`config.mk`:
```
export PLATFORM = asap7
export DESIGN_NAME = apb_to_wb
export DESIGN_NICKNAME = d
export VERILOG_FILES = /design/src/rtl/wb_apb_pkg.sv /design/src/rtl/wb_watchdog.sv /design/src/rtl/apb_to_wb.sv
export SDC_FILE = /design/constraint.sdc
export NUM_CORES = 1
export LEC_CHECK = 0
export BUFFER_PORTS_ARGS = -buffer_cell BUFx3_ASAP7_75t_R
export CAP_MARGIN = 20
export CORE_MARGIN = 0.75
export CORE_UTILIZATION = 40
export CORNER = TC
export DETAILED_ROUTE_END_ITERATION = 8
export PLACE_DENSITY = 0.64
export SLEW_MARGIN = 20
export SYNTH_ARGS = -nofsm -noshare
export SYNTH_HDL_FRONTEND = slang
export SYNTH_SLANG_ARGS = --single-unit
export TNS_END_PERCENT = 30
```
`constraint.sdc`:
```
# times in ps, capacitances in fF
create_clock -name clk -period 445 [get_ports clk]
set_input_delay 133.5 -clock clk [delete_from_list [all_inputs] [get_ports clk]]
set_output_delay 133.5 -clock clk [all_outputs]
set_load 2 [all_outputs]
```
`src/rtl/wb_apb_pkg.sv`:
```
// Shared types and helpers for the APB/Wishbone bridges.
// Holds the bridge FSM encoding, default bus widths and the byte-select mask helper.
package wb_apb_pkg;

  localparam int unsigned DefAw = 32;
  localparam int unsigned DefDw = 32;

  typedef enum logic [1:0] {
    StIdle,
    StWbWait,
    StResp
  } bridge_state_e;

  // Mask with the low nbytes bits set; wide enough for data buses up to 512 bits.
  function automatic logic [63:0] sel_all_ones(input int unsigned nbytes);
    logic [63:0] mask;
    mask = '0;
    for (int unsigned i = 0; i < 64; i++) begin
      if (i < nbytes) mask[i] = 1'b1;
    end
    return mask;
  endfunction

endpackage

```
`src/rtl/wb_watchdog.sv`:
```
// Cycle-count watchdog for Wishbone initiators waiting on ack/err.
// expired is high in the cycle the count reaches TIMEOUT_CYCLES-1; TIMEOUT_CYCLES=0 disables it.
module wb_watchdog #(
  parameter int unsigned TIMEOUT_CYCLES = 255,
  parameter int unsigned TW             = 8
) (
  input  logic clk,
  input  logic rst_n,
  input  logic clear,
  input  logic enable,
  output logic expired
);

  if (TIMEOUT_CYCLES == 0) begin : g_disabled
    logic unused_ok;
    assign unused_ok = ^{clk, rst_n, clear, enable};
    assign expired   = 1'b0;
  end else begin : g_enabled
    logic [TW-1:0] cnt_q;

    always_ff @(posedge clk or negedge rst_n) begin
      if (!rst_n) begin
        cnt_q <= '0;
      end else if (clear) begin
        cnt_q <= '0;
      end else if (enable) begin
        cnt_q <= cnt_q + 1'b1;
      end
    end

    assign expired = enable && (cnt_q == TW'(TIMEOUT_CYCLES - 1));
  end

endmodule

```
`src/rtl/apb_to_wb.sv`:
```
// APB3 completer to Wishbone classic initiator bridge: one APB transfer becomes one
// Wishbone single cycle, with a watchdog turning a silent slave into PSLVERR.
module apb_to_wb
  import wb_apb_pkg::*;
#(
  parameter int unsigned AW             = DefAw,
  parameter int unsigned DW             = DefDw,
  parameter int unsigned TIMEOUT_CYCLES = 255,
  parameter int unsigned TW             = 8
) (
  input  logic          clk,
  input  logic          rst_n,
  input  logic          psel,
  input  logic          penable,
  input  logic          pwrite,
  input  logic [AW-1:0] paddr,
  input  logic [DW-1:0] pwdata,
  input  logic [DW/8-1:0] pstrb,
  output logic [DW-1:0] prdata,
  output logic          pready,
  output logic          pslverr,
  output logic          wb_cyc,
  output logic          wb_stb,
  output logic          wb_we,
  output logic [AW-1:0] wb_adr,
  output logic [DW-1:0] wb_dat_o,
  output logic [DW/8-1:0] wb_sel,
  input  logic [DW-1:0] wb_dat_i,
  input  logic          wb_ack,
  input  logic          wb_err
);

  localparam int unsigned SW = DW / 8;
  localparam logic [SW-1:0] SelOnes = SW'(sel_all_ones(SW));

  bridge_state_e state_q;
  logic          abort_q;
  logic          wd_clear;
  logic          wd_enable;
  logic          wd_expired;
  logic          wb_done;
  logic          ack_ok;

  assign wd_clear  = (state_q == StIdle);
  assign wd_enable = (state_q == StWbWait);
  assign wb_done   = wb_ack || wb_err || wd_expired;
  // Clean completion only when ack arrives without err; err wins when both are high.
  assign ack_ok    = wb_ack && !wb_err;

  wb_watchdog #(
    .TIMEOUT_CYCLES (TIMEOUT_CYCLES),
    .TW             (TW)
  ) u_watchdog (
    .clk     (clk),
    .rst_n   (rst_n),
    .clear   (wd_clear),
    .enable  (wd_enable),
    .expired (wd_expired)
  );

  always_ff @(posedge clk or negedge rst_n) begin
    if (!rst_n) begin
      state_q  <= StIdle;
      abort_q  <= 1'b0;
      prdata   <= '0;
      pready   <= 1'b0;
      pslverr  <= 1'b0;
      wb_cyc   <= 1'b0;
      wb_stb   <= 1'b0;
      wb_we    <= 1'b0;
      wb_adr   <= '0;
      wb_dat_o <= '0;
      wb_sel   <= '0;
    end else begin
      unique case (state_q)
        StIdle: begin
          if (psel && !penable) begin
            wb_we    <= pwrite;
            wb_adr   <= paddr;
            wb_dat_o <= pwdata;
            wb_sel   <= pwrite ? pstrb : SelOnes;
            wb_cyc   <= 1'b1;
            wb_stb   <= 1'b1;
            abort_q  <= 1'b0;
            state_q  <= StWbWait;
          end
        end
        StWbWait: begin
          if (!psel) abort_q <= 1'b1;
          if (wb_done) begin
            wb_cyc <= 1'b0;
            wb_stb <= 1'b0;
            // A requester that dropped psel mid-transfer gets no response at all.
            if (abort_q || !psel) begin
              state_q <= StIdle;
            end else begin
              state_q <= StResp;
              pready  <= 1'b1;
              pslverr <= !ack_ok;
              prdata  <= (ack_ok && !wb_we) ? wb_dat_i : '0;
            end
          end
        end
        StResp: begin
          if (psel && penable) begin
            pready  <= 1'b0;
            pslverr <= 1'b0;
            state_q <= StIdle;
          end
        end
        default: state_q <= StIdle;
      endcase
    end
  end

endmodule
```
; ---- Yosys cells after proc, flatten, opt, wreduce, memory -nomap -nowiden
; Cells that the tools add are included.
[classes]
n_addsub = 1
eq_ne = 8
muxes = 22
bitwise = 1
reduce_logical = 22
[ops]
columns = cell, count
row1 = 32-bit 2-to-1 mux, 1
row2 = 8-bit 2-to-1 mux, 2
row3 = 3-bit AND reduction, 4
row4 = 2-bit inequality test (second input constant), 5
row5 = 1-bit 2-to-1 mux, 9
row6 = 8-bit by 1-bit adder with 8-bit output (second input constant), 1
row7 = 8-bit == test (second input constant), 1
row8 = 2-bit 2-to-1 mux, 4
row9 = 1-bit case mux with 2 select lines, 4
row10 = 2-bit case mux with 3 select lines, 1
row11 = 1-bit logical AND, 5
row12 = 1-bit zero test, 5
row13 = 4-bit 2-to-1 mux, 1
row14 = 4-bit AND reduction, 1
row15 = 2-bit nonzero test, 2
row16 = 1-bit logical OR, 3
row17 = 2-bit by 1-bit == test with 1-bit output (second input constant), 1
row18 = 2-bit == test (second input constant), 1
row19 = 2-bit zero test, 1
row20 = 2-bit AND reduction, 1
row21 = 1-bit NOT, 1
[word_totals]
register_bits = 115
in_bits = 107
out_inout_bits = 105
elab_cells = 65

; ---- Depth between registers and ports, before layout
; Gate-level depths: netlist of the first run.
[depth]
depth_word = 6
mapped_depth = 7
ltp_nobuf = 4

; ---- Hierarchy
; Synthesis of the first run repeated with hierarchy kept, for this count alone.
[unflattened]
cells_unflattened = 509
hier_area_um2 = 75.393
[by_module_without_submodules]
columns = mod, instances, cells_each, area_per_inst_um2, seq_area_each_um2
row1 = apb_to_wb, 1, 469, 69.357, 40.562
row2 = wb_watchdog, 1, 40, 6.036, 3.033

; ---- Least setup slack after synthesis of the first run
; No wires, ideal clock.
[synth_timing]
path_kind = input -> register
from = input port psel
to = register wb_sel[0]
setup_ps = 8.4
arrival_ps = 281.3
required_ps = 436.6
path_slack_ps = 155.3
stages = 6
path_buffers = 2
cell_sequence = INVx1 OR4x1 BUFx2 BUFx2 OR3x1 OA21x2
[synth_via]
elab_chain_len = 2
[synth_lines]
columns = item, line
row1 = start: declaration, apb_to_wb.sv:13  ; input logic psel,
row2 = 1-bit logical AND, apb_to_wb.sv:77  ; if (psel && !penable) begin
row3 = 2-bit AND reduction (no line), -
row4 = end signal: assignment, apb_to_wb.sv:81  ; wb_sel <= pwrite ? pstrb : SelOnes;
row5 = end: declaration, apb_to_wb.sv:27  ; output logic [DW/8-1:0] wb_sel,
; Every way passes these cells.
; A chain may end at the register's enable or synchronous reset.

; ---- Final worst setup path of the first run
[layout_timing]
from = register state_q[0]
to = register prdata[30]
[layout_via]
elab_chain_len = 4
[layout_lines]
columns = item, line
row1 = start: declaration, apb_to_wb.sv:36  ; bridge_state_e state_q;
row2 = start signal: assignment, apb_to_wb.sv:63  ; state_q <= StIdle;
row3 = start signal: assignment, apb_to_wb.sv:85  ; state_q <= StWbWait;
row4 = start signal: assignment, apb_to_wb.sv:95  ; state_q <= StIdle;
row5 = 2-bit by 1-bit == test with 1-bit output (*), "apb_to_wb.sv:45, apb_to_wb.sv:75"
row6 = 1-bit logical AND, wb_watchdog.sv:31  ; assign expired = enable && (cnt_q == TW'(TIMEOUT_CYCLES - 1));
row7 = 1-bit logical OR, apb_to_wb.sv:46  ; assign wb_done = wb_ack || wb_err || wd_expired;
row8 = 3-bit AND reduction (no line) (*), -
row9 = end signal: assignment, apb_to_wb.sv:100  ; prdata <= (ack_ok && !wb_we) ? wb_dat_i : '0;
row10 = end: declaration, apb_to_wb.sv:19  ; output logic [DW-1:0] prdata,
; Mark *: on every way between the ends. The rest lies on a longest branch, timed or not.

==> metrics.cfg, run 1 <==
[detailed_routing]
dr.pass1.iters = 3
drc = 0
drt_iter0_drc = 110
viasPerCell = 6.02
vias = 5519
wire_per_inst_um = 1.81
ant_nets = 0
drt_wl_total_mm = 1.66

[critical_path]
r2r-start = state_q[0]
endpoint_kind = flip-flop
cp_max_fo = 32
rr_worst_depth = 5
cp.arrival_ps = 392
crit_path_start_kind = flip-flop
crit_type = reg2reg
r2r_setup_slack_ps = 116
required_ps = 508
r2r_end = prdata[30]

[die]
initial_core_util = 0.410
io_pins = 212
rows = 49
die_h_um = 15.0
core_area_um2 = 178
die_area_um2 = 225
fp.dieW_um = 15.0

[cts]
cts_setup_buffers = 0
clock_path_buffers = 2
cts_resized = 0
ctsHoldBuffers = 0
cts_buffers = 17
clock_latency_ps = 83
clkSinkCount = 115
root_buffer = BUFx4
cts_tree = done
path_clk_slew_ps = 14
htree_levels = 4

[global_routing]
grt_remaining_overflow = 0
grt_usage = 0.0919
grt_max_degree = 70
grt_pass1_wl_mm = 2.65
grt_pass1_vias = 5395

[synthesis]
synth-main-ff-cell = DFFASRHQNx1
synth.avg_cell_area_um2 = 0.152
synth_warnings = 1
synth_top_area_frac = 0.598
yosys.area.top_type = DFFASRHQNx1
seq_area_frac_synth = 0.598
synth_async_sr_flop_share = 1.00
synth.area.top_cells = DFFASRHQNx1 (60%), AO21x1 (8.6%), AND2x2 (8.0%)
synth_common_cells = DFFASRHQNx1 (115), INVx1 (114), AO21x1 (72), AND2x2 (67), AO22x2 (27)
synth_cells = 480
yosysMostFrequentCell = DFFASRHQNx1
yosysUniqueCellTypes = 26
synth_seq_cells = 115
syn-cell-area_um2 = 72.9

[cells_and_area]
nNetsFinal = 913
fillers = 956
diodes = 0
area_growth_pct = 41.8
final_util = 0.581
final_cell_area_um2 = 103
drive_gt1_frac = 0.433

[timing]
fin_crit_sh = 0.739
slew_violations = 0
skew_ps = 6.79
fin_tns_setup_ps = 0
layout_setup_ws_ps = 116
finalSetupViolations = 0
slew_headroom = 0.570
hold_viol_final = 0
max_freq_mhz = 3040
tightest_slew_ps = 138
rsz0062_at_grt = false
fin_crit_ps = 329

[pwr]
p_leak_uw = 0.0793
sequentialPowerShare = 0.348
power.internal_uw = 802
p_sw_frac = 0.303
total_power_uw = 1150
ir_drop_uv = 3060
combPwrFrac = 0.343
p_per_area_nw_per_um2 = 11100
p_clk_frac = 0.308
p_sw_uw = 348

[hold_path]
hp-class = in2async

[place]
place_congestion = 0.563
post-dp-hpwl_mm = 1.23
place_area_um2 = 98.0
place_ws_ps = 103
numPortBuffers = 211

[run_status]
outcome = complete, no violations

[run]
max-cap-violations = 0

[metrics by stage]
| stage | std cells | hold slack, ps |
|---|---|---|
| 4_1_cts | 917 | 46.0 |
| 5_1_grt | 917 | 41.8 |
| 2_1_floorplan | 594 | 54.8 |
| 3_5_place_dp | 885 | 57.7 |
| 6_report | 917 | 48.2 |
| 3_3_place_gp | 885 | 57.1 |
[worst max-delay path: stages, from the launching register on]
cell	delay (ps)
DFFASRHQNx1	102
INVx3	34
AND2x2	36
AND5x1	43
BUFx3	42
AO22x2	40
[worst max path at each step]
stage / startpoint / end
final: state_q[0] / prdata[30]
after global routing: state_q[0] / prdata[20]
after CTS: state_q[0] / prdata[30]
after detailed placement: psel / prdata[30]
after global placement: psel / prdata[29]
after floorplan: psel / wb_sel[0]
[flip-flops by register name (all words and copies together) (netlist names)]
| name | flops |
|---|---|
| pslverr | 1 |
| u_watchdog.g_enabled.cnt_q | 8 |
| state_q | 2 |
| wb_adr | 32 |
| pready | 1 |
| wb_we | 1 |
| wb_dat_o | 32 |
| wb_stb | 1 |
| abort_q | 1 |
| wb_sel | 4 |
| prdata | 32 |
[power groups by stage]
stage                     Sequential [uW]  Combinational [uW]  Clock [uW]
after floorplan                       400                 226           0
after global placement                405                 394           0
after detailed placement              406                 396           0
after CTS                             401                 398         359
after global routing                  404                 415         371
final                                 400                 395         355
[final cells by class]
| type | instances | area [um2] | share of cell area |
|---|---|---|---|
| multi-input cells | 224 | 22.2 | 0.215 |
| inverters | 115 | 5.06 | 0.0489 |
| clock inverters | 6 | 0.452 | 0.00437 |
| tie cells | 115 | 5.03 | 0.0487 |
| flip-flops and latches | 115 | 43.6 | 0.422 |
| clock buffers | 26 | 4.93 | 0.0477 |
| well taps | 98 | 2.86 | 0.0276 |
| repair buffers | 218 | 19.2 | 0.186 |
[cell usage in the layout, fill, tap and decap left out, types with 6 or more instances in the layout]
cell | netlist | final
INVx1 | 114 | 114
AO22x2 | 27 | 27
INVx3 | 1 | 6
AO21x1 | 72 | 72
BUFx3 | 3 | 215
OR4x1 | 7 | 7
TIEHIx1 | 1 | 115
OR3x1 | 6 | 6
OAI21x1 | 7 | 7
DFFASRHQNx1 | 115 | 115
OA21x2 | 7 | 7
BUFx10 | 0 | 19
AND2x2 | 67 | 67
[per-layer routing]
metal  global-route usage  wire [um]  up-vias
M5                 0.0532        139        0
M3                  0.177        792      373
M1                      -          -     2043
M7                      0          0        -
M4                 0.0307        148      157
M6                      0          0        0
M2                  0.194        580     2946
[logic make-up after synthesis]
kind of cell    Yosys count  share of synthesized area
simple gates             97                      0.119
flops                   115                      0.598
compound gates          127                      0.186
other cells               1                   0.000600
buf+inv                 140                     0.0970
Note: power is estimated with default switching activity, not from simulation.
==> inputs of run 2 (changes only) <==
PLACE_DENSITY = 0.67   (was 0.64)
clock period = 290 ps   (was 445 ps; I/O delays follow)
==> metrics.cfg, run 2 (same netlist as run 1, synthesis figures left out) <==
[run_status]
outcome = complete, no violations  ; unchanged

[cells_and_area]
mostFrequentLayoutCell = BUFx3  ; unchanged
layout_common_cells = BUFx3 (225), DFFASRHQNx1 (115), TIEHIx1 (115)  ; was BUFx3 (215), DFFASRHQNx1 (115), TIEHIx1 (115)
diodes = 0  ; unchanged
drive_gt1_frac = 0.443  ; was 0.433
reg.largest.list = prdata (32), wb_adr (32), wb_dat_o (32)  ; unchanged
area_growth_pct = 43.6  ; was 41.8%
nNetsFinal = 928  ; was 913
fillers = 961  ; was 956

[die]
fp.dieW_um = 15.0  ; unchanged
core_area_um2 = 178  ; unchanged
rows = 49  ; unchanged
io_pins = 212  ; unchanged
die_h_um = 15.0  ; unchanged
initial_core_util = 0.410  ; unchanged
die_area_um2 = 225  ; unchanged

[cts]
path_clk_slew_ps = 14  ; about the same
cts_setup_buffers = 0  ; unchanged
ctsHoldBuffers = 0  ; unchanged
root_buffer = BUFx4  ; unchanged
cts_buffers = 17  ; unchanged
cts_resized = 0  ; unchanged
cts_tree = done  ; unchanged
htree_levels = 4  ; unchanged
clock_path_buffers = 2  ; unchanged
clock_latency_ps = 81  ; was 83 ps
clkSinkCount = 115  ; unchanged

[place]
numPortBuffers = 211  ; unchanged
post-dp-hpwl_mm = 1.31  ; was 1.23 mm
place_congestion = 0.581  ; was 0.563

[run]
max-cap-violations = 0  ; unchanged

[timing]
skew_ps = 4.62  ; was 6.79 ps
fin_crit_ps = 279  ; was 329 ps
hold_slack_ps = 15.1  ; was 48.2 ps
hold_viol_final = 0  ; unchanged
tightest_slew_ps = 113  ; was 138 ps
rsz0062_at_grt = false  ; unchanged
max_freq_mhz = 3580  ; was 3040 MHz
fin_crit_sh = 0.964  ; was 0.739
finalSetupViolations = 0  ; unchanged
slew_violations = 0  ; unchanged
slew_headroom = 0.646  ; was 0.570
fin_tns_setup_ps = 0  ; unchanged

[critical_path]
required_ps = 362  ; was 508 ps
crit_type = reg2reg  ; unchanged
cp.arrival_ps = 352  ; was 392 ps
cp_max_fo = 28  ; was 32
crit_path_start_kind = flip-flop  ; unchanged
endpoint_kind = flip-flop  ; unchanged

[detailed_routing]
drc = 0  ; unchanged
route.m4.wl_um = 152  ; was 148 um
wire_per_inst_um = 1.83  ; was 1.81 um
dr.pass1.iters = 4  ; was 3
drt_iter0_drc = 89  ; was 110
vias = 5584  ; was 5519
drt_wl_total_mm = 1.70  ; was 1.66 mm
viasPerCell = 6.00  ; was 6.02
wl_m2_um = 577  ; was 580 um
route.m3.wl_um = 806  ; was 792 um
ant_nets = 0  ; unchanged

[pwr]
p_per_area_nw_per_um2 = 16800  ; was 11100 nW/um2
ir_drop_uv = 4860  ; was 3060 uV
p_leak_uw = 0.0822  ; was 0.0793 uW

[global_routing]
grt_pass1_wl_mm = 2.71  ; was 2.65 mm
grt_usage = 0.0945  ; was 0.0919
grt_remaining_overflow = 0  ; unchanged
grt_pass1_vias = 5637  ; was 5395
grt_max_degree = 45  ; was 70

[hold_path]
hp-class = in2async  ; unchanged

run 2: cell count changes in the layout (fill, tap and decap cells not counted), sizes merged:
cell,previous run,this run
BUF,244,258
run 2: critical path, stage by stage (launching register included):
cell	delay, ps
DFFASRHQNx1	71
OR4x1	44
OR4x1	50
AO21x2	34
BUFx6f	25
AO22x2	36
run 2: layout make-up:
type / instances / area [um2] / share of cell area
clock buffers: 25 / 4.65 / 0.0444
clock inverters: 6 / 0.496 / 0.00473
inverters: 115 / 5.06 / 0.0483
multi-input cells: 224 / 22.2 / 0.212
flip-flops and latches: 115 / 43.6 / 0.416
well taps: 98 / 2.86 / 0.0273
tie cells: 115 / 5.03 / 0.0480
repair buffers: 233 / 20.8 / 0.199
run 2: report_power, final:
group	switching [uW]	leakage [uW]	total (uW)	internal [uW]
sequential	42.7	0.0187	611	568
clock	192	0.00737	525	333
combinational	302	0.0561	621	319
total	537	0.0822	1760	1220
run 2: metrics by stage:
stage	cell area [um2]	setup WS (ps)	cells	power [uW]	utilization
CTS	105	13.8	931	1770	0.589
global placement	99.6	17.4	900	1240	0.560
detailed placement	99.6	14.2	900	1240	0.560
finish	105	10.6	931	1760	0.589
global route	105	5.06	931	1820	0.589
floorplan	77.9	28.6	594	961	-
run 2: worst paths after layout:
path	from	end	slack, ps	cells past startpoint
min in group clk	wb_dat_i[2]	prdata[2]	25	2
worst min-delay path	rst_n	wb_adr[17]	15	1
worst max register to register	u_watchdog.g_enabled.cnt_q[6]	prdata[27]	11	5
worst max-delay path	u_watchdog.g_enabled.cnt_q[6]	prdata[27]	11	5
max in group asynchronous	rst_n	u_watchdog.g_enabled.cnt_q[5]	174	2
worst min register to register	pready	pready	59	1
run 2: layer usage:
layer  GRT usage  share of wire
M2         0.190           0.34
M7             0              0
M4        0.0344          0.089
M3         0.185           0.47
M6             0              0
M5        0.0590          0.097
==> inputs of run 3 (changes only) <==
GPL_TIMING_DRIVEN = 0   (was unset)
==> metrics.cfg, run 3 (same netlist as run 1, synthesis figures left out) <==
[run_status]
outcome = complete, no violations  ; unchanged

[pwr]
p_leak_uw = 0.0822  ; about the same
ir_drop_uv = 5290  ; was 4860 uV
combPwrFrac = 0.353  ; was 0.354
power.internal_uw = 1220  ; about the same
p_clk_frac = 0.300  ; was 0.299
p_sw_frac = 0.305  ; was 0.306
p_sw_uw = 537  ; about the same
p_per_area_nw_per_um2 = 16700  ; was 16800 nW/um2
sequentialPowerShare = 0.347  ; was 0.348

[die]
initial_core_util = 0.410  ; unchanged
die_h_um = 15.0  ; unchanged
rows = 49  ; unchanged
die_area_um2 = 225  ; unchanged
io_pins = 212  ; unchanged
fp.dieW_um = 15.0  ; unchanged
core_area_um2 = 178  ; unchanged

[cts]
cts_buffers = 17  ; unchanged
ctsHoldBuffers = 0  ; unchanged
clkSinkCount = 115  ; unchanged
path_clk_slew_ps = 14  ; about the same
clock_path_buffers = 2  ; unchanged
clock_latency_ps = 82  ; was 81 ps
root_buffer = BUFx4  ; unchanged
cts_setup_buffers = 0  ; unchanged
htree_levels = 4  ; unchanged
cts_tree = done  ; unchanged

[timing]
rsz0062_at_grt = true  ; was false
fin_crit_sh = 0.998  ; was 0.964
finalSetupViolations = 0  ; unchanged
fin_crit_ps = 289  ; was 279 ps
slew_violations = 0  ; unchanged
hold_slack_ps = 18.1  ; was 15.1 ps
tightest_slew_ps = 96.5  ; was 113 ps
max_freq_mhz = 3460  ; was 3580 MHz
fin_tns_setup_ps = 0  ; unchanged
slew_headroom = 0.698  ; was 0.646
hold_viol_final = 0  ; unchanged
skew_ps = 4.51  ; was 4.62 ps

[cells_and_area]
reg.largest.list = prdata (32), wb_adr (32), wb_dat_o (32)  ; unchanged
mostFrequentLayoutCell = BUFx3  ; unchanged
fillers = 947  ; was 961
layout_common_cells = BUFx3 (213), DFFASRHQNx1 (115), TIEHIx1 (115)  ; was BUFx3 (225), DFFASRHQNx1 (115), TIEHIx1 (115)
seq_area_um2 = 43.6  ; unchanged
nNetsFinal = 933  ; was 928
drive_gt1_frac = 0.448  ; was 0.443
multi_input_area_um2 = 22.2  ; unchanged
diodes = 0  ; unchanged
area_growth_pct = 44.3  ; was 43.6%
final_cell_area_um2 = 105  ; about the same

[place]
place_area_um2 = 100  ; was 99.6 um2
numPortBuffers = 211  ; unchanged
place_congestion = 0.567  ; was 0.581
post-dp-hpwl_mm = 1.34  ; was 1.31 mm

[detailed_routing]
vias = 5622  ; was 5584
drt_wl_total_mm = 1.68  ; was 1.70 mm
ant_nets = 0  ; unchanged
dr.pass1.iters = 4  ; unchanged
viasPerCell = 6.00  ; about the same
drt_iter0_drc = 98  ; was 89
wire_per_inst_um = 1.80  ; was 1.83 um
drc = 0  ; unchanged

[critical_path]
required_ps = 352  ; was 362 ps
endpoint_kind = flip-flop  ; unchanged
r2r_setup_slack_ps = 0.6  ; was 11 ps
r2r_end = prdata[16]  ; was prdata[27]
rr_worst_depth = 6  ; was 5
cp.arrival_ps = 351  ; was 352 ps
crit_path_start_kind = flip-flop  ; unchanged
crit_type = reg2reg  ; unchanged
r2r-start = state_q[0]  ; was u_watchdog.g_enabled.cnt_q[6]
cp_max_fo = 10  ; was 28

[run]
max-cap-violations = 0  ; unchanged

[global_routing]
grt_max_degree = 42  ; was 45
grt_pass1_vias = 5532  ; was 5637
grt_remaining_overflow = 0  ; unchanged
grt_pass1_wl_mm = 2.65  ; was 2.71 mm
grt_usage = 0.0928  ; was 0.0945

[hold_path]
hp-class = in2async  ; unchanged

==> run 3: cell types whose count changed in the layout (fill, tap and decap cells not counted), sizes merged <==
cell	delta
BUF	+6
==> run 3: area by class of cell <==
cell class,instances,share of cell area
Inverter,115,0.0482
Clock buffer,26,0.0449
Clock inverter,6,0.00457
Tie cell,115,0.0478
Multi-Input combinational cell,224,0.211
Buffer,25,0.0191
Timing Repair Buffer,213,0.183
Tap cell,98,0.0272
Sequential cell,115,0.414
==> run 3: worst max-delay path by stage <==
stage | cells past startpoint | from | to | slack [ps]
final | 6 | state_q[0] | prdata[16] | 0.6
after global routing | 6 | state_q[0] | prdata[12] | -7
after CTS | 6 | state_q[0] | prdata[0] | 4
after detailed placement | 6 | penable | wb_dat_o[7] | -2
after global placement | 6 | penable | wb_dat_o[6] | 3
after floorplan | 6 | u_watchdog.g_enabled.cnt_q[1] | pslverr | 29
==> run 3: power groups by stage <==
stage          Sequential (uW)  Clock [uW]  Combinational (uW)
2_1_floorplan              614           0                 347
3_3_place_gp               619           0                 615
3_5_place_dp               620           0                 623
4_1_cts                    612         534                 626
5_1_grt                    619         552                 651
6_report                   611         528                 621
==> run 3: worst max-delay path: stages, from the launching register on <==
cell and delay (ps):
DFFASRHQNx1 55, BUFx3 32, INVx3 21, AND2x2 31, AND5x1 55, BUFx2 40, AO22x2 31
==> run 3: layer usage <==
| metal | wire length, um | track usage |
|---|---|---|
| M7 | 0 | 0 |
| M6 | 0 | 0 |
| M5 | 151 | 0.0528 |
| M4 | 138 | 0.0314 |
| M3 | 811 | 0.185 |
| M2 | 579 | 0.189 |
==> run 3: timing repair <==
action / CTS / global route
gates resized for setup: 0 / 1
endpoints found under the setup margin: 0 / 31
hold endpoints to repair: 0 / 0
==> run 3: per-stage QoR <==
step / power [uW] / setup slack (ps) / instances / util
2_1_floorplan: 961 / 28.6 / 594 / -
3_3_place_gp: 1230 / 3.41 / 903 / 0.558
3_5_place_dp: 1240 / -2.34 / 905 / 0.562
4_1_cts: 1770 / 4.30 / 937 / 0.591
5_1_grt: 1820 / -7.31 / 937 / 0.592
6_report: 1760 / 0.622 / 937 / 0.592
